### config.mk
export PLATFORM = ihp-sg13g2
export DESIGN_NAME = alu_sequencer
export DESIGN_NICKNAME = d
export VERILOG_FILES = /design/src/rtl/alu_seq_pkg.sv /design/src/rtl/alu_ctrl_decode.sv /design/src/rtl/alu_sequencer.sv
export SDC_FILE = /design/constraint.sdc
export NUM_CORES = 1
export LEC_CHECK = 0
export BUFFER_PORTS_ARGS = -buffer_cell sg13g2_buf_4
export CORE_UTILIZATION = 43
export DETAILED_ROUTE_END_ITERATION = 10
export GPL_TIMING_DRIVEN = 0
export PLACE_DENSITY = 0.79
export SLEW_MARGIN = 20
export SYNTH_ARGS = -nofsm -noshare
export SYNTH_HDL_FRONTEND = slang
export SYNTH_SLANG_ARGS = --single-unit
export TNS_END_PERCENT = 5
### constraint.sdc
create_clock -name Clock -period 2.2 [get_ports Clock]
set_clock_uncertainty 0.15 [all_clocks]
set_input_delay 0.11 -clock Clock [delete_from_list [all_inputs] [get_ports Clock]]
set_output_delay 0.11 -clock Clock [all_outputs]
set_load 0.05 [all_outputs]
### src/rtl/alu_seq_pkg.sv
// Shared types and op decode for the ALU operation sequencer.
package alu_seq_pkg;

  // {funct7[5], funct3} op codes
  localparam logic [3:0] OP_ADD  = 4'b0000;
  localparam logic [3:0] OP_SUB  = 4'b1000;
  localparam logic [3:0] OP_SLL  = 4'b0001;
  localparam logic [3:0] OP_SLT  = 4'b0010;
  localparam logic [3:0] OP_SLTU = 4'b0011;
  localparam logic [3:0] OP_XOR  = 4'b0100;
  localparam logic [3:0] OP_SRL  = 4'b0101;
  localparam logic [3:0] OP_OR   = 4'b0110;
  localparam logic [3:0] OP_AND  = 4'b0111;
  localparam logic [3:0] OP_SRA  = 4'b1101;

  typedef enum logic [1:0] {
    ST_IDLE,
    ST_EXEC,
    ST_SHIFT,
    ST_DONE
  } state_t;

  typedef struct packed {
    logic invert_a;
    logic invert_b;
    logic carry_in;
    logic or_en;
    logic flood_carry;
  } alu_ctrl_t;

  // ALU control lines for an op; funct7[5] only matters for ADD/SUB.
  // Shift ops return all-zero (ADD), which is what SLL doubling and the
  // shamt=0 pass-through need.
  function automatic alu_ctrl_t op_to_ctrl(input logic [3:0] op);
    alu_ctrl_t c;
    c = '0;
    case (op[2:0])
      OP_ADD[2:0]: begin
        c.invert_b = op[3];
        c.carry_in = op[3];
      end
      OP_SLT[2:0], OP_SLTU[2:0]: begin
        c.invert_b = 1'b1;
        c.carry_in = 1'b1;
      end
      OP_XOR[2:0]: begin
        c.invert_b    = 1'b1;
        c.flood_carry = 1'b1;
      end
      OP_OR[2:0]: c.or_en = 1'b1;
      OP_AND[2:0]: begin
        c.invert_a    = 1'b1;
        c.invert_b    = 1'b1;
        c.or_en       = 1'b1;
        c.flood_carry = 1'b1;
      end
      default: c = '0;
    endcase
    return c;
  endfunction

endpackage

### src/rtl/alu_ctrl_decode.sv
// Combinational op -> ALU control decode, also used by the microcode decoder.
module alu_ctrl_decode
  import alu_seq_pkg::*;
(
  input  logic [3:0] op,
  output alu_ctrl_t  ctrl
);

  assign ctrl = op_to_ctrl(op);

endmodule

### src/rtl/alu_sequencer.sv
// Sequences one RV32 ALU op through an external ripple-carry ALU; shifts
// run one bit per cycle. Result returned over a valid/ready handshake.
module alu_sequencer #(
  parameter int width      = 32,
  parameter int ShamtWidth = 5
) (
  input  logic             Clock,
  input  logic             ResetN,
  input  logic             ReqValid,
  output logic             ReqReady,
  input  logic [3:0]       ReqOp,
  input  logic [width-1:0] ReqA,
  input  logic [width-1:0] ReqB,
  output logic             RspValid,
  input  logic             RspReady,
  output logic [width-1:0] RspResult,
  output logic [width-1:0] AluA,
  output logic [width-1:0] AluB,
  output logic             AluCarryIn,
  output logic             AluOr,
  output logic             AluFloodCarry,
  output logic             AluInvertA,
  output logic             AluInvertB,
  input  logic             AluCarryOut,
  input  logic [width-1:0] AluResult
);
  import alu_seq_pkg::*;

  state_t                state_q, state_d;
  logic [3:0]            op_q, op_d;
  logic [width-1:0]      a_q, a_d, b_q, b_d;
  logic [width-1:0]      work_q, work_d;
  logic [ShamtWidth-1:0] cnt_q, cnt_d;
  logic [width-1:0]      rsp_result_q, rsp_result_d;

  alu_ctrl_t             op_ctrl;
  alu_ctrl_t             alu_ctrl;
  logic                  op_is_shift;
  logic                  op_is_sll;
  logic                  req_is_shift;
  logic [ShamtWidth-1:0] req_shamt;
  logic [width-1:0]      shift_val;
  logic [width-1:0]      exec_result;
  logic                  slt_bit;

  alu_ctrl_decode u_ctrl_decode (
    .op   (op_q),
    .ctrl (op_ctrl)
  );

  assign op_is_shift  = (op_q[1:0] == 2'b01);
  assign op_is_sll    = (op_q[2:0] == OP_SLL[2:0]);
  assign req_is_shift = (ReqOp[1:0] == 2'b01);
  assign req_shamt    = ReqB[ShamtWidth-1:0];

  // Drive the ALU only while it is in use; operands come from latched state
  always_comb begin
    AluA     = '0;
    AluB     = '0;
    alu_ctrl = '0;
    case (state_q)
      ST_EXEC: begin
        AluA     = a_q;
        AluB     = op_is_shift ? '0 : b_q;
        alu_ctrl = op_ctrl;
      end
      ST_SHIFT: begin
        if (op_is_sll) begin
          AluA = work_q;
          AluB = work_q;
        end
      end
      default: ;
    endcase
  end

  assign AluInvertA    = alu_ctrl.invert_a;
  assign AluInvertB    = alu_ctrl.invert_b;
  assign AluCarryIn    = alu_ctrl.carry_in;
  assign AluOr         = alu_ctrl.or_en;
  assign AluFloodCarry = alu_ctrl.flood_carry;

  // Per-op result: SLT/SLTU come from the subtract carry-out, rest from the ALU
  always_comb begin
    slt_bit = (a_q[width-1] != b_q[width-1]) ? a_q[width-1] : ~AluCarryOut;
    case (op_q[2:0])
      OP_SLT[2:0]:  exec_result = {{(width-1){1'b0}}, slt_bit};
      OP_SLTU[2:0]: exec_result = {{(width-1){1'b0}}, ~AluCarryOut};
      default:      exec_result = AluResult;
    endcase
    shift_val = op_is_sll ? AluResult
                          : {op_q[3] & work_q[width-1], work_q[width-1:1]};
  end

  // Next-state and datapath register updates
  always_comb begin
    state_d      = state_q;
    op_d         = op_q;
    a_d          = a_q;
    b_d          = b_q;
    work_d       = work_q;
    cnt_d        = cnt_q;
    rsp_result_d = rsp_result_q;
    case (state_q)
      ST_IDLE: begin
        if (ReqValid) begin
          op_d = ReqOp;
          a_d  = ReqA;
          b_d  = ReqB;
          if (req_is_shift && (req_shamt != '0)) begin
            work_d  = ReqA;
            cnt_d   = req_shamt;
            state_d = ST_SHIFT;
          end else begin
            state_d = ST_EXEC;
          end
        end
      end
      ST_EXEC: begin
        rsp_result_d = exec_result;
        state_d      = ST_DONE;
      end
      ST_SHIFT: begin
        work_d = shift_val;
        cnt_d  = cnt_q - 1'b1;
        if (cnt_q == ShamtWidth'(1)) begin
          rsp_result_d = shift_val;
          state_d      = ST_DONE;
        end
      end
      ST_DONE: begin
        if (RspReady) state_d = ST_IDLE;
      end
      default: state_d = ST_IDLE;
    endcase
  end

  // State and datapath registers; reset abandons any op in flight
  always_ff @(posedge Clock or negedge ResetN) begin
    if (!ResetN) begin
      state_q      <= ST_IDLE;
      op_q         <= '0;
      a_q          <= '0;
      b_q          <= '0;
      work_q       <= '0;
      cnt_q        <= '0;
      rsp_result_q <= '0;
    end else begin
      state_q      <= state_d;
      op_q         <= op_d;
      a_q          <= a_d;
      b_q          <= b_d;
      work_q       <= work_d;
      cnt_q        <= cnt_d;
      rsp_result_q <= rsp_result_d;
    end
  end

  assign ReqReady  = (state_q == ST_IDLE);
  assign RspValid  = (state_q == ST_DONE);
  assign RspResult = rsp_result_q;

endmodule

### After elaboration in Yosys (flattened, before gate mapping)

Index checks and enable logic that the tools add are counted.

* reductions and logical operators: 14
* shifts and indexed selects: 0
* bitwise logic cells: 2
* magnitude comparators: 0
* add/sub/neg operators: 1
* divide/modulo/power cells: 0
* equal/unequal tests: 17
* multiplexer cells: 26
* multiply operators: 0

Operator list (count)
* one-hot mux 32 bit (2 select lines): 5
* 2-to-1 mux 32 bit: 6
* 2-to-1 mux 5 bit: 3
* one-hot mux 5 bit (2 select lines): 1
* == test 3 bit (second input constant): 3
* 2-to-1 mux 2 bit: 4
* one-hot mux 2 bit (4 select lines): 1
* == test 2 x 1 -> 1 bit (second input constant): 3
* == test 3 x 2 -> 1 bit (second input constant): 2
* AND reduction 3 bit: 2
* OR reduction 2 bit: 3
* == test 5 x 1 -> 1 bit (second input constant): 1
* nonzero test 5 bit: 1
* subtractor 5 x 1 -> 5 bit (second input constant): 1
* == test 2 bit (second input constant): 2
* 2-to-1 mux 1 bit: 4
* inequality test 2 x 1 -> 1 bit (second input constant): 2
* inequality test 2 bit (second input constant): 2
* one-hot mux 1 bit (2 select lines): 2
* AND reduction 2 bit: 2
* nonzero test 2 bit: 2
* OR reduction 4 bit: 1
* == test 3 x 1 -> 1 bit (second input constant): 1
* zero test 3 bit: 1
* 5 further kinds: 5

* bits in writable memories: 0
* memory bits (read-only): 0
* input port bits: 105
* latch bits: 0
* register bits after elaboration: 139
* output and inout port bits: 103
* logic and storage cells: 67
* memories: 0

### Depth between registers and ports, before layout

Gate-level depths: netlist (run 1).

* depth after elaboration: 5
* depth in mapped cells: 9

### Hierarchy

Synthesis (run 1) repeated with hierarchy kept, for this count alone.

* cells, all modules: 854
* area, all modules: 14455.2 µm²

By module, submodules not included
* alu_sequencer: seq. area each 6809.4 µm², area each 14364.5 µm², cells an instance 844, instances 1
* alu_ctrl_decode: seq. area each 0.0 µm², area each 90.7 µm², cells an instance 10, instances 1

### Worst setup path after synthesis (run 1)

OpenSTA, ideal clock, no wires.

* kind: reg-to-output
* from: reg state_q[0]
* to: out AluInvertA
* arrival time: 1321 ps
* path slack: 619 ps
* buffers on the path: 2
* cell stages (with the launch flop): 6
* path through: dfrbpq_1 -> buf_16 -> nand2b_1 -> buf_2 -> nor3_1 -> and2_1

* cells in the longest elaborated chain, start to end: 2

RTL lines
* from (decl): line alu_sequencer.sv:29 `state_t state_q, state_d;`
* from (signal assigned): line alu_sequencer.sv:149 `state_q <= state_d;`
* == test 2 x 1 -> 1 bit: line alu_sequencer.sv:61 `case (state_q)`
* 2-to-1 mux 5 bit: line alu_sequencer.sv:61
* to (decl): line alu_sequencer.sv:22 `output logic AluInvertA,`

Every way passes these cells.

### Worst setup path in the final report (run 1)

* from: reg state_q[0]
* to: out AluA[19]

* cells in the longest elaborated chain, start to end: 2
* elaborated cells between the ends (all ways): 3

RTL lines
* == test 2 bit / == test 2 x 1 -> 1 bit (equally long branches): line alu_sequencer.sv:61
* one-hot mux 32 bit (2 select lines) *: line alu_sequencer.sv:61
* to (decl): line alu_sequencer.sv:17 `output logic [width-1:0] AluA,`

Mark *: on every way between the ends. The rest lies on a longest branch, timed or not.

==> results of run 1 <==
[per-stage QoR]
step	utilization, %	power (mW)
final	65.77	15.93
after detailed placement	54.58	12.25
after CTS	64.91	15.63
after global routing	65.77	16.59
after floorplan	-	9.897
after global placement	52.63	11.81
[synthesized netlist by cell type, drive strengths merged]
cell and number:
a21o 2, a21oi 69, a221oi 5, a22oi 99, and2 7, buf 75, dfrbpq 139, inv 137
mux2 129, nand2 41, nand2b 4, nand3 2, nand3b 2, nor2 9, nor2b 36, nor3 7
nor4 5, o21ai 74, or2 2
[cell usage in the layout (no fill, tap or decap), drive strengths merged, types with 9 or more instances in the layout]
| cell type | count |
|---|---|
| o21ai | 74 |
| inv | 148 |
| mux2 | 129 |
| a21oi | 69 |
| buf | 422 |
| nor2 | 9 |
| dlygate4sd3 | 108 |
| dfrbpq | 139 |
| a22oi | 99 |
| nor2b | 36 |
| nand2 | 41 |
[worst min-delay path, stage by stage]
cell and delay, ps:
sg13g2_buf_4 80, sg13g2_buf_1 150, sg13g2_buf_1 160
[final timing paths]
path	from	endpoint	slack (ps)	cells after the start
hold / removal	ResetN	cnt_q[2]$_DFFE_PN0P_	100	3
min in group Clock	a_q[19]$_DFFE_PN0P_	a_q[19]$_DFFE_PN0P_	130	2
hold reg to reg	a_q[19]$_DFFE_PN0P_	a_q[19]$_DFFE_PN0P_	130	2
setup reg to reg	state_q[1]$_DFFE_PN0P_	a_q[17]$_DFFE_PN0P_	160	12
setup / recovery	state_q[0]$_DFFE_PN0P_	AluA[19]	90	13
max in group asynchronous	ResetN	a_q[25]$_DFFE_PN0P_	1390	4
[state kept, by name, summed over array words and instances, names as in the netlist]
name and cells:
RspResult 32, a_q 32, b_q 32, cnt_q 5, op_q 4, state_q 2, work_q 32
[power breakdown]
group | switching, mW | internal, mW
Clock | 0.969 | 2.17
Sequential | 0.642 | 5.15
Combinational | 3.76 | 3.23
[kinds of logic (layout without fill, tap and decap cells)]
family | count (synthesis) | after routing
mux | 129 | 129
buf+inv | 212 | 678
flops | 139 | 139
simple gates | 115 | 115
compound gates | 249 | 249
[per-layer routing]
layer   routed length [um]  vias to the layer above  GRT usage [%]
Metal5                   0                        -              0
Metal2               24070                     3985          32.74
Metal1                   -                     3936              -
Metal3               19520                      387          19.09
Metal4                2541                        0         0.5834
[timing repair]
item / 4_1_cts / 5_1_grt
endpoints found under the hold margin: 139 / 0
pin swaps: 0 / 2
endpoints found under the setup margin: 68 / 50
hold buffers: 108 / 0
resized for setup: 21 / 35
setup buffers: 0 / 2
[cell type report]
type | instances | area [um^2] | share of cell area (%)
repair buffers | 406 | 5750 | 26.42
multi-input cells | 493 | 5846 | 26.86
clock inverters | 11 | 59.88 | 0.2751
clock buffers | 49 | 1504 | 6.911
plain buffers | 75 | 1036 | 4.760
inverters | 137 | 758.4 | 3.485
flip-flops and latches | 139 | 6811 | 31.29
==> impl_results.rst, run 1 <==
.. list-table::
   :header-rows: 1

   * - Metric
     - Value
   * - Fillcell total
     - 1505
   * - Worst-margin pin slew
     - 330.9 ps
   * - DRT antenna net count
     - 0
   * - Max-fanout violation count
     - 1
   * - Post-DP Area
     - 0.01806 mm^2
   * - CP top delay family
     - buffers and inverters
   * - Crit path launch type
     - register
   * - CTS tree
     - done
   * - Die Wd
     - 218.1 um
   * - Number of cells produced by synthesis
     - 844
   * - Global placer's final weighted congestion
     - 0.5471
   * - Root buf cell
     - sg13g2_buf_8
   * - Area contributors post-synth
     - sg13g2_dfrbpq_1 47%, sg13g2_mux2_1 16%, sg13g2_a22oi_1 7.5%, sg13g2_inv_1 5.1%, sg13g2_o21ai_1 4.7%
   * - Unrepaired setup endpoints after global routing
     - true
   * - Xor/xnor cell area share of the yosys netlist
     - 0%
   * - Slowest library cell on the worst path
     - sg13g2_dfrbpq_2
   * - Clock Latency Late Sink
     - 380 ps
   * - Yosys warns
     - 1
   * - Top-area cell type share of the netlist area
     - 47.26%
   * - Number of antenna repair diodes
     - 0
   * - Number of setup violations in the final report
     - 0
   * - Worst setup EP type
     - output port
   * - Well Taps
     - 0
   * - Cell type with the highest aggregate area in the netlist
     - sg13g2_dfrbpq_1
   * - Clk sinks
     - 139
   * - I/O pin count
     - 208
   * - Outcome
     - complete, but fails checks
   * - Final number of hold-violating endpoints
     - 0
   * - Total power density per cell area
     - 731.7 mW/mm^2
   * - Violations in the final reports
     - max-fanout violations
   * - Site Rows
     - 48
   * - Leakage
     - 946.9 nW
   * - Hold Path Class
     - input port to asynchronous set/reset pin
   * - Maximum frequency from static timing analysis
     - 474.7 MHz
   * - Shortest clock period the worst path allows after layout
     - 2107 ps
   * - MaxCap Viol Count
     - 0
   * - Number of remaining DRC errors
     - 0
   * - Number of buffers inserted during clock tree synthesis
     - 49
   * - Complex-gate fraction of the synthesized area
     - 17.15%
   * - Relative max-transition margin
     - 86.80%
   * - Simple logic cell fraction of the synthesized area
     - 7.102%
   * - Area added between synthesis and finish
     - 51.01%
   * - Worst-path clk slew
     - 30 ps
   * - Placeable core area
     - 0.03309 mm^2
   * - Pin count of the biggest net entering global routing
     - 17
   * - Netlist cell types
     - 31
   * - Number of buffers between clock root and the deepest sink
     - 3
   * - Largest voltage drop on the vdd net
     - 0.01473 V
   * - Most used cell, CP
     - sg13g2_buf_8
   * - Period utilization
     - 95.76%
   * - Hold Slack
     - 103.2 ps
   * - Sequence of cells on the critical path
     - buf_16, buf_2, nand2b_1, buf_8, buf_8, nor3_2, buf_8, buf_8, buf_2, buf_8, a22oi_1, inv_1, buf_4
   * - Count of buffering cells on the critical path with inverters included
     - 10
   * - Critical path class
     - register to output port
   * - Final-layout setup total negative slack
     - 0 ps
   * - Final design instance area without fill
     - 0.02177 mm^2
   * - DRC violation total after the first TritonRoute iteration
     - 711
   * - Vias per Instance
     - 6.342
   * - Effective utilization at floorplan
     - 43.55%
   * - Vert. Die Dim
     - 218.1 um
   * - Final net count
     - 1406
   * - Share of synthesized area spent on multiplexers
     - 16.29%
   * - Dominant combinational cell family by area after synthesis
     - compound AO/OA/AOI/OAI gates
   * - Total routed wirelength
     - 46130 um
   * - I/O Buffers
     - 207
   * - Overall via count from detail_route
     - 8308
   * - Largest stage delay, worst path
     - 200 ps
   * - Wire length of the first global-routing pass
     - 67420 um
   * - Routed length per instance
     - 35.21 um
   * - Final HPWL from detailed placement
     - 33810 um
   * - Drt first pass iters
     - 5
   * - Total GRT Usage
     - 12.72%
   * - Endpoint arrival time on the critical path
     - 1850 ps
   * - Initial antenna violation count
     - 0
   * - Clock H-tree levels
     - 5
   * - Layout Cells excl Fill
     - 1310
   * - Number of global-route vias before repair
     - 8393
   * - Fraction of final layout cells with drive strength greater than 1
     - 26.41%
   * - Die area
     - 0.04756 mm^2
   * - Sequential share of the synthesized area
     - 47.26%
   * - Number of nets produced by synthesis
     - 949
   * - Combined area of all synthesized cells
     - 0.01441 mm^2
   * - Final Slew Violations
     - 0
   * - GR Overflow Total
     - 0
   * - Final Worst Setup Slack
     - 93.35 ps
   * - Register bit total from synthesis
     - 139
   * - CP max FO
     - 8
   * - Mean area per synthesized cell
     - 17.08 um^2
   * - Number of placed instances with taps included
     - 1140
   * - Placement-stage worst setup slack
     - -239.1 ps
   * - Required time of the critical path
     - 1940 ps
No activity file was read; power rests on OpenSTA's default activity.
==> inputs of run 2 (changes only) <==
- SETUP_SLACK_MARGIN: unset -> 0.2
==> run 2 against run 1 <==
Effect of this change:
- the flow still finishes with violations (max-fanout violations)
- design area up 2.5%
- die area unchanged
- sequential share of layout area down 0.78 points
- register-to-register slack improved by 110 ps
- combinational power rose by 4.6%
- via count rose by 0.59%
- critical endpoint is now AluB[13]
- core utilization up 1.7 points
- fmax increased by 7.7%
- critical path type unchanged
- flip-flop and latch count unchanged
- critical path depth unchanged
==> impl_results.rst, run 2 (synthesis gave the netlist of run 1 again) <==
.. list-table::
   :header-rows: 1

   * - Metric
     - Value
   * - Highest-count cells in the layout ignoring fill and taps
     - 190 x sg13g2_buf_4, 141 x sg13g2_inv_1, 138 x sg13g2_dfrbpq_1, 125 x sg13g2_mux2_1, 108 x sg13g2_dlygate4sd3_1
   * - Global placer's final weighted congestion
     - 0.5471 (unchanged)
   * - Worst setup EP type
     - output port
   * - Period utilization
     - 88.92% (-6.8 points)
   * - I/O pin count
     - 208 (unchanged)
   * - Total power density per cell area
     - 728.6 mW/mm^2 (-0.43%)
   * - Worst R2R Setup Slack
     - 270 ps (+110 ps)
   * - Number of buffers inserted during clock tree synthesis
     - 49 (unchanged)
   * - Violations in the final reports
     - max-fanout violations
   * - Leakage
     - 934.0 nW (-1.4%)
   * - Outcome
     - complete, but fails checks
   * - Layout Cells excl Fill
     - 1321 (+0.84%)
   * - Number of remaining DRC errors
     - 0 (unchanged)
   * - GR Overflow Total
     - 0 (unchanged)
   * - Relative max-transition margin
     - 87.42% (+0.62 points)
   * - Max-fanout violation count
     - 1 (unchanged)
   * - MaxCap Viol Count
     - 0 (unchanged)
   * - CTS tree
     - done
   * - Effective utilization at floorplan
     - 43.55% (unchanged)
   * - Site Rows
     - 48 (unchanged)
   * - I/O Buffers
     - 207 (unchanged)
   * - Endpoint arrival time on the critical path
     - 1700 ps (-150 ps)
   * - Pin count of the biggest net entering global routing
     - 17 (unchanged)
   * - Tot Pwr
     - 16.26 mW (+2.1%)
   * - Root buf cell
     - sg13g2_buf_8
   * - Overall via count from detail_route
     - 8357 (+0.59%)
   * - Maximum frequency from static timing analysis
     - 511.2 MHz (+7.7%)
   * - Wire length of the first global-routing pass
     - 68040 um (+0.92%)
   * - Drt first pass iters
     - 4 (-1)
   * - Hold Path Class
     - input port to asynchronous set/reset pin
   * - Worst Reg2Reg Path Length in Cells
     - 12 (unchanged)
   * - Total GRT Usage
     - 12.86% (+0.14 points)
   * - Total routed wirelength
     - 46540 um (+0.90%)
   * - R2R Path End
     - work_q[18]$_DFFE_PN0P_
   * - Vias per Instance
     - 6.326 (-0.25%)
   * - Required time of the critical path
     - 1940 ps (about the same)
   * - Reg-to-Reg Start
     - state_q[0]$_DFFE_PN0P_
   * - Final HPWL from detailed placement
     - 33810 um (unchanged)
   * - Unrepaired setup endpoints after global routing
     - true
   * - Die Wd
     - 218.1 um (unchanged)
   * - Number of global-route vias before repair
     - 8436 (+0.51%)
   * - Fraction of final layout cells with drive strength greater than 1
     - 26.95% (+0.54 points)
   * - Worst-margin pin slew
     - 315.4 ps (-15.51 ps)
   * - Clock Latency Late Sink
     - 380 ps (about the same)
   * - Commonest non-fill, non-tap cell in the layout
     - sg13g2_buf_4
   * - Number of antenna repair diodes
     - 0 (unchanged)
   * - Final number of hold-violating endpoints
     - 0 (unchanged)
   * - Routed length per instance
     - 35.23 um (about the same)
   * - Clock H-tree levels
     - 5 (unchanged)
   * - Initial antenna violation count
     - 0 (unchanged)
   * - Shortest clock period the worst path allows after layout
     - 1956 ps (-150.5 ps)
   * - Worst-path clk slew
     - 30 ps (about the same)
   * - Well Taps
     - 0 (unchanged)
   * - Clk sinks
     - 139 (unchanged)
   * - CP max FO
     - 8 (unchanged)
   * - Number of placed instances with taps included
     - 1140 (unchanged)
   * - DRT antenna net count
     - 0 (unchanged)
   * - Final-layout setup total negative slack
     - 0 ps (unchanged)
   * - DRC violation total after the first TritonRoute iteration
     - 715 (+0.56%)
   * - Die area
     - 0.04756 mm^2 (unchanged)
   * - Number of setup violations in the final report
     - 0 (unchanged)
   * - Final Slew Violations
     - 0 (unchanged)
   * - Crit path launch type
     - register
   * - Final net count
     - 1417 (+0.78%)
   * - Largest voltage drop on the vdd net
     - 0.01453 V (-1.4%)
   * - Critical path class
     - register to output port
   * - Timing startpoint of the critical path
     - state_q[0]$_DFFE_PN0P_
   * - Vert. Die Dim
     - 218.1 um (unchanged)
   * - Placeable core area
     - 0.03309 mm^2 (unchanged)
   * - Number of buffers between clock root and the deepest sink
     - 3 (unchanged)
   * - Area added between synthesis and finish
     - 54.85%
run 2: worst max-delay path by stage:
stage / slack (ps) / depth (start not counted) / to
global route: 150 / 13 / AluB[13]
CTS: 150 / 10 / AluB[23]
floorplan: 620 / 5 / AluInvertA
global placement: 680 / 9 / AluB[8]
finish: 240 / 13 / AluB[13]
detailed placement: -240 / 13 / AluB[9]
run 2: per-layer routing:
metal	wire, um	up-vias	global-route usage (%)
Metal1	-	3953	-
Metal2	23820	3971	33.43
Metal3	19360	424	19.02
Metal4	3287	9	0.6482
Metal5	76	-	0
run 2: cell type report:
type / instances / area [um^2]
Inverter: 137 / 762.0
Clock buffer: 49 / 1504
Buffer: 75 / 1147
Timing Repair Buffer: 417 / 6189
Clock inverter: 11 / 59.88
Fill cell: 1459 / 10780
Sequential cell: 139 / 6811
Multi-Input combinational cell: 493 / 5846
run 2: critical path, stage by stage, from the launching register on:
cell	delay (ps)
sg13g2_dfrbpq_2	200
sg13g2_buf_16	80
sg13g2_buf_16	70
sg13g2_nand2b_1	100
sg13g2_buf_8	90
sg13g2_buf_16	70
sg13g2_nor3_2	100
sg13g2_buf_8	110
sg13g2_buf_16	80
sg13g2_buf_8	80
sg13g2_buf_16	70
sg13g2_a22oi_1	80
sg13g2_inv_1	70
sg13g2_buf_4	130
run 2: what timing repair did:
action	CTS	global route
endpoints found under the hold margin	139	0
setup endpoints to repair	98	88
hold buffers	108	0
pin swaps	4	7
gates resized for setup	62	39
setup buffers	4	9
run 2: metrics by stage:
step | cell area (um^2) | worst slack [ps] | util [%] | hold slack [ps]
final | 22320 | 243.8 | 67.44 | 121.9
after global routing | 22320 | 152.3 | 67.44 | 113.1
after CTS | 21880 | 145.8 | 66.10 | 117.3
after detailed placement | 18060 | -239.1 | 54.58 | 126.6
after global placement | 17420 | 681.0 | 52.63 | 121.5
after floorplan | 14410 | 618.7 | - | 57.01
run 2: report_power, final:
group	internal [mW]	switching (mW)	total, mW
combinational	3.48	3.82	7.31
clock	2.17	0.976	3.15
sequential	5.15	0.656	5.81
==> inputs of run 3 (changes only) <==
- SYNTH_HIERARCHICAL: unset -> 1
==> run 3 against run 2 <==
Effect of this change:
- the run still ends with max-fanout violations unresolved
- flip-flop and latch count is the same
- largest cell class is now sequential cells
- synthesized cell count grew 1.2%
- global-route usage fell by 0.50 points
- register-to-register slack better by 60 ps
- sequential power hardly changed
- largest power group unchanged
- design area decreased by 3.5%
- synthesized area up 0.31%
- final cell count down 0.53%
- count of clock-buffer cells in the layout unchanged
- first-iteration DRC count down 15%
- clock power about the same
==> impl_results.rst, run 3 <==
.. list-table::
   :header-rows: 1

   * - Metric
     - Value
   * - Outcome
     - complete, but fails checks
   * - Violations in the final reports
     - max-fanout violations
   * - Final HPWL from detailed placement
     - 33910 um (+0.32%)
   * - Site Rows
     - 48 (unchanged)
   * - Commonest non-fill, non-tap cell in the layout
     - sg13g2_buf_4
   * - Period utilization
     - 88.21% (-0.70 points)
   * - Die Wd
     - 218.4 um (+0.13%)
   * - Reg-to-Reg Start
     - state_q[0]$_DFFE_PN0P_
   * - Final net count
     - 1410 (-0.49%)
   * - Top-area cell type share of the netlist area
     - 47.11% (-0.15 points)
   * - Worst-margin pin slew
     - 362.8 ps (+47.37 ps)
   * - Slowest library cell on the worst path
     - sg13g2_dfrbpq_2
   * - Register bit total from synthesis
     - 139 (unchanged)
   * - Max-fanout violation count
     - 1 (unchanged)
   * - Drt first pass iters
     - 5 (+1)
   * - Unrepaired setup endpoints after global routing
     - true
   * - Post-DP Area
     - 0.01807 mm^2 (about the same)
   * - Leakage
     - 959.1 nW (+2.7%)
   * - GR Overflow Total
     - 0 (unchanged)
   * - Xor/xnor cell area share of the yosys netlist
     - 0.1004% (+0.10 points)
   * - Root buf cell
     - sg13g2_buf_8
   * - Total power density per cell area
     - 727.9 mW/mm^2 (about the same)
   * - Number of global-route vias before repair
     - 8400 (-0.43%)
   * - Number of cells produced by synthesis
     - 854 (+1.2%)
   * - Final core utilization
     - 64.92% (-2.5 points)
   * - Worst-path clk slew
     - 30 ps (about the same)
   * - Number of instances on the worst hold path
     - 2
   * - Number of buffers between clock root and the deepest sink
     - 3 (unchanged)
   * - Combined area of all synthesized cells
     - 0.01446 mm^2 (+0.31%)
   * - Endpoint arrival time on the critical path
     - 1680 ps (-20 ps)
   * - Most instantiated flip-flop cell in the synthesis netlist
     - sg13g2_dfrbpq_1
   * - WL Metal3
     - 18970 um (-2.0%)
   * - Clock H-tree levels
     - 5 (unchanged)
   * - Mean area per synthesized cell
     - 16.93 um^2 (-0.86%)
   * - Cell type with the highest aggregate area in the netlist
     - sg13g2_dfrbpq_1
   * - Worst Hold End
     - a_q[12]$_DFFE_PN0P_
   * - Yosys warns
     - 4 (+3)
   * - Most common cell in the netlist
     - sg13g2_dfrbpq_1
   * - Well Taps
     - 0 (unchanged)
   * - Worst setup EP type
     - output port
   * - Tot Pwr
     - 15.68 mW (-3.6%)
   * - Global placer's final weighted congestion
     - 0.5361 (-2.0%)
   * - Number of antenna repair diodes
     - 0 (unchanged)
   * - Top cell types by occurrence after synthesis
     - 139 x sg13g2_dfrbpq_1, 138 x sg13g2_inv_1, 124 x sg13g2_mux2_1
   * - Required time of the critical path
     - 1940 ps (about the same)
   * - Number of setup violations in the final report
     - 0 (unchanged)
   * - Highest-count cells in the layout ignoring fill and taps
     - 218 x sg13g2_buf_4, 149 x sg13g2_inv_1, 137 x sg13g2_dfrbpq_1, 124 x sg13g2_mux2_1, 106 x sg13g2_dlygate4sd3_1
   * - I/O Buffers
     - 206 (-0.48%)
   * - Largest voltage drop on the vdd net
     - 0.01235 V (-15%)
   * - Final design instance area without fill
     - 0.02154 mm^2 (-3.5%)
   * - Pin count of the biggest net entering global routing
     - 17 (unchanged)
   * - DRC violation total after the first TritonRoute iteration
     - 609 (-15%)
   * - Wire length of the first global-routing pass
     - 66000 um (-3.0%)
   * - Dominant combinational cell family by area after synthesis
     - compound AO/OA/AOI/OAI gates
   * - Routed length per instance
     - 33.64 um (-4.5%)
   * - Netlist cell types
     - 33 (+6.5%)
   * - I/O pin count
     - 208 (unchanged)
   * - Complex-gate fraction of the synthesized area
     - 17.04% (-0.10 points)
   * - Sequence of cells on the critical path
     - nand2b_1, buf_4, nor3_1, buf_4, buf_4, buf_4, buf_4, a22oi_1, inv_1, buf_4
   * - Maximum frequency from static timing analysis
     - 515.3 MHz (+0.80%)
   * - Initial antenna violation count
     - 0 (unchanged)
   * - Share of synthesized area spent on multiplexers
     - 15.98% (-0.31 points)
   * - WL Metal4
     - 2715 um (-17%)
   * - Global routing usage on Metal4
     - 0.5821% (-0.066 points)
   * - Placeable core area
     - 0.03318 mm^2 (+0.26%)
   * - Number of nets produced by synthesis
     - 959 (+1.1%)
   * - Worst Reg2Reg Path Length in Cells
     - 10 (-2)
   * - Area contributors post-synth
     - sg13g2_dfrbpq_1 47%, sg13g2_mux2_1 16%, sg13g2_a22oi_1 7.4%, sg13g2_inv_1 5.2%, sg13g2_o21ai_1 4.8%
   * - Clock Latency Late Sink
     - 380 ps (about the same)
   * - Clk sinks
     - 139 (unchanged)
   * - R2R Path End
     - work_q[30]$_DFFE_PN0P_
   * - Worst min-delay path startpoint
     - a_q[12]$_DFFE_PN0P_
   * - Relative max-transition margin
     - 85.53% (-1.9 points)
   * - Critical path class
     - register to output port
   * - Largest stage delay, worst path
     - 220 ps (+20 ps)
   * - Fraction of final layout cells with drive strength greater than 1
     - 25.72% (-1.2 points)
   * - Worst R2R Setup Slack
     - 330 ps (+60 ps)
   * - Overall via count from detail_route
     - 8155 (-2.4%)
   * - Effective utilization at floorplan
     - 43.58% (about the same)
   * - Number of remaining DRC errors
     - 0 (unchanged)
   * - Final number of hold-violating endpoints
     - 0 (unchanged)
   * - MaxCap Viol Count
     - 0 (unchanged)
   * - Most used cell, CP
     - sg13g2_buf_4
   * - Total routed wirelength
     - 44200 um (-5.0%)
   * - Area added between synthesis and finish
     - 48.99%
   * - Sequential share of the synthesized area
     - 47.11% (-0.15 points)
   * - Wire length on Metal2
     - 22480 um (-5.6%)
   * - Crit path launch type
     - register
   * - Metal2 track demand over resource
     - 31.26% (-2.2 points)
   * - Simple logic cell fraction of the synthesized area
     - 7.594% (+0.49 points)
   * - Number of buffers inserted during clock tree synthesis
     - 49 (unchanged)
   * - Final Slew Violations
     - 0 (unchanged)
   * - Hold Path Class
     - register to register
   * - DRT antenna net count
     - 0 (unchanged)
   * - Metal3 capacity usage during global routing
     - 18.97% (-0.050 points)
   * - CP max FO
     - 8 (unchanged)
   * - Final-layout setup total negative slack
     - 0 ps (unchanged)
   * - Busiest grt layer
     - Metal2
   * - Vert. Die Dim
     - 218.4 um (+0.13%)
   * - CTS tree
     - done
   * - Vias per Instance
     - 6.206 (-1.9%)
   * - Shortest clock period the worst path allows after layout
     - 1941 ps (-15.51 ps)
   * - Die area
     - 0.04769 mm^2 (+0.26%)
   * - Total GRT Usage
     - 12.36% (-0.50 points)
==> run 3: cell count changes in the layout (fill, tap and decap cells not counted), sizes merged, moves of 3 or more <==
cell   before  now
and2        7   18
nor3        7    4
nand3       2    5
o21ai      74   77
buf       433  418
nor4        5    2
==> run 3: cell type report <==
cell class	instances	area [um^2]
inverter	138	751.2
buffer	75	1025
multi-input combinational	502	5893
timing repair buffer	400	5496
clock buffer	49	1504
clock inverter	11	59.88
sequential	139	6813
fill	1551	11640
==> run 3: cells by family after synthesis <==
family	after synthesis
DFF	139
muxes	127
xor gates and xnor gates	1
and+or+nand+nor	125
AOI/OAI and AO/OA	249
buffers and inverters	213
==> run 3: critical path: cells and delay by family, from the launching register on <==
family                 cells  cell delay (ps)
AOI/OAI and AO/OA          1               90
buffers and inverters      7              770
DFF                        1              220
and+or+nand+nor            2              220
==> run 3: power breakdown <==
group | switching [mW] | internal, mW
logic | 3.64 | 3.09
clock network | 0.960 | 2.17
registers | 0.658 | 5.15
total | 5.26 | 10.4
==> run 3: worst max-delay path by stage <==
stage / start / to / slack (ps) / depth (start not counted)
after floorplan: state_q[1]$_DFFE_PN0P_ / b_q[0]$_DFFE_PN0P_ / 910 / 6
after global placement: op_q[0]$_DFFE_PN0P_ / AluA[17] / 660 / 8
after detailed placement: op_q[0]$_DFFE_PN0P_ / AluB[18] / 230 / 10
after CTS: state_q[0]$_DFFE_PN0P_ / AluA[10] / 170 / 10
after global routing: op_q[1]$_DFFE_PN0P_ / AluB[9] / 170 / 10
final: op_q[1]$_DFFE_PN0P_ / AluB[9] / 260 / 10
==> run 3: timing repair <==
action	in CTS	in global routing
pin swaps	0	0
resized for setup	19	16
endpoints found under the setup margin	64	60
endpoints found under the hold margin	140	0
setup buffers	0	3
hold buffers	106	0
==> run 3: routing by layer <==
layer   vias to the layer above  share of wire, %
Metal3                      355                43
Metal2                     3856                51
Metal1                     3940                 -
Metal4                        4               6.1
Metal5                        -             0.079
==> run 3: per-stage QoR <==
step	hold WS [ps]	setup WS, ps	instances
after floorplan	38.95	911.6	854
after global placement	121.8	660.9	1060
after detailed placement	119.9	229.2	1145
after CTS	134.4	173.2	1311
after global routing	103.9	168.1	1314
final	135.2	259.3	1314
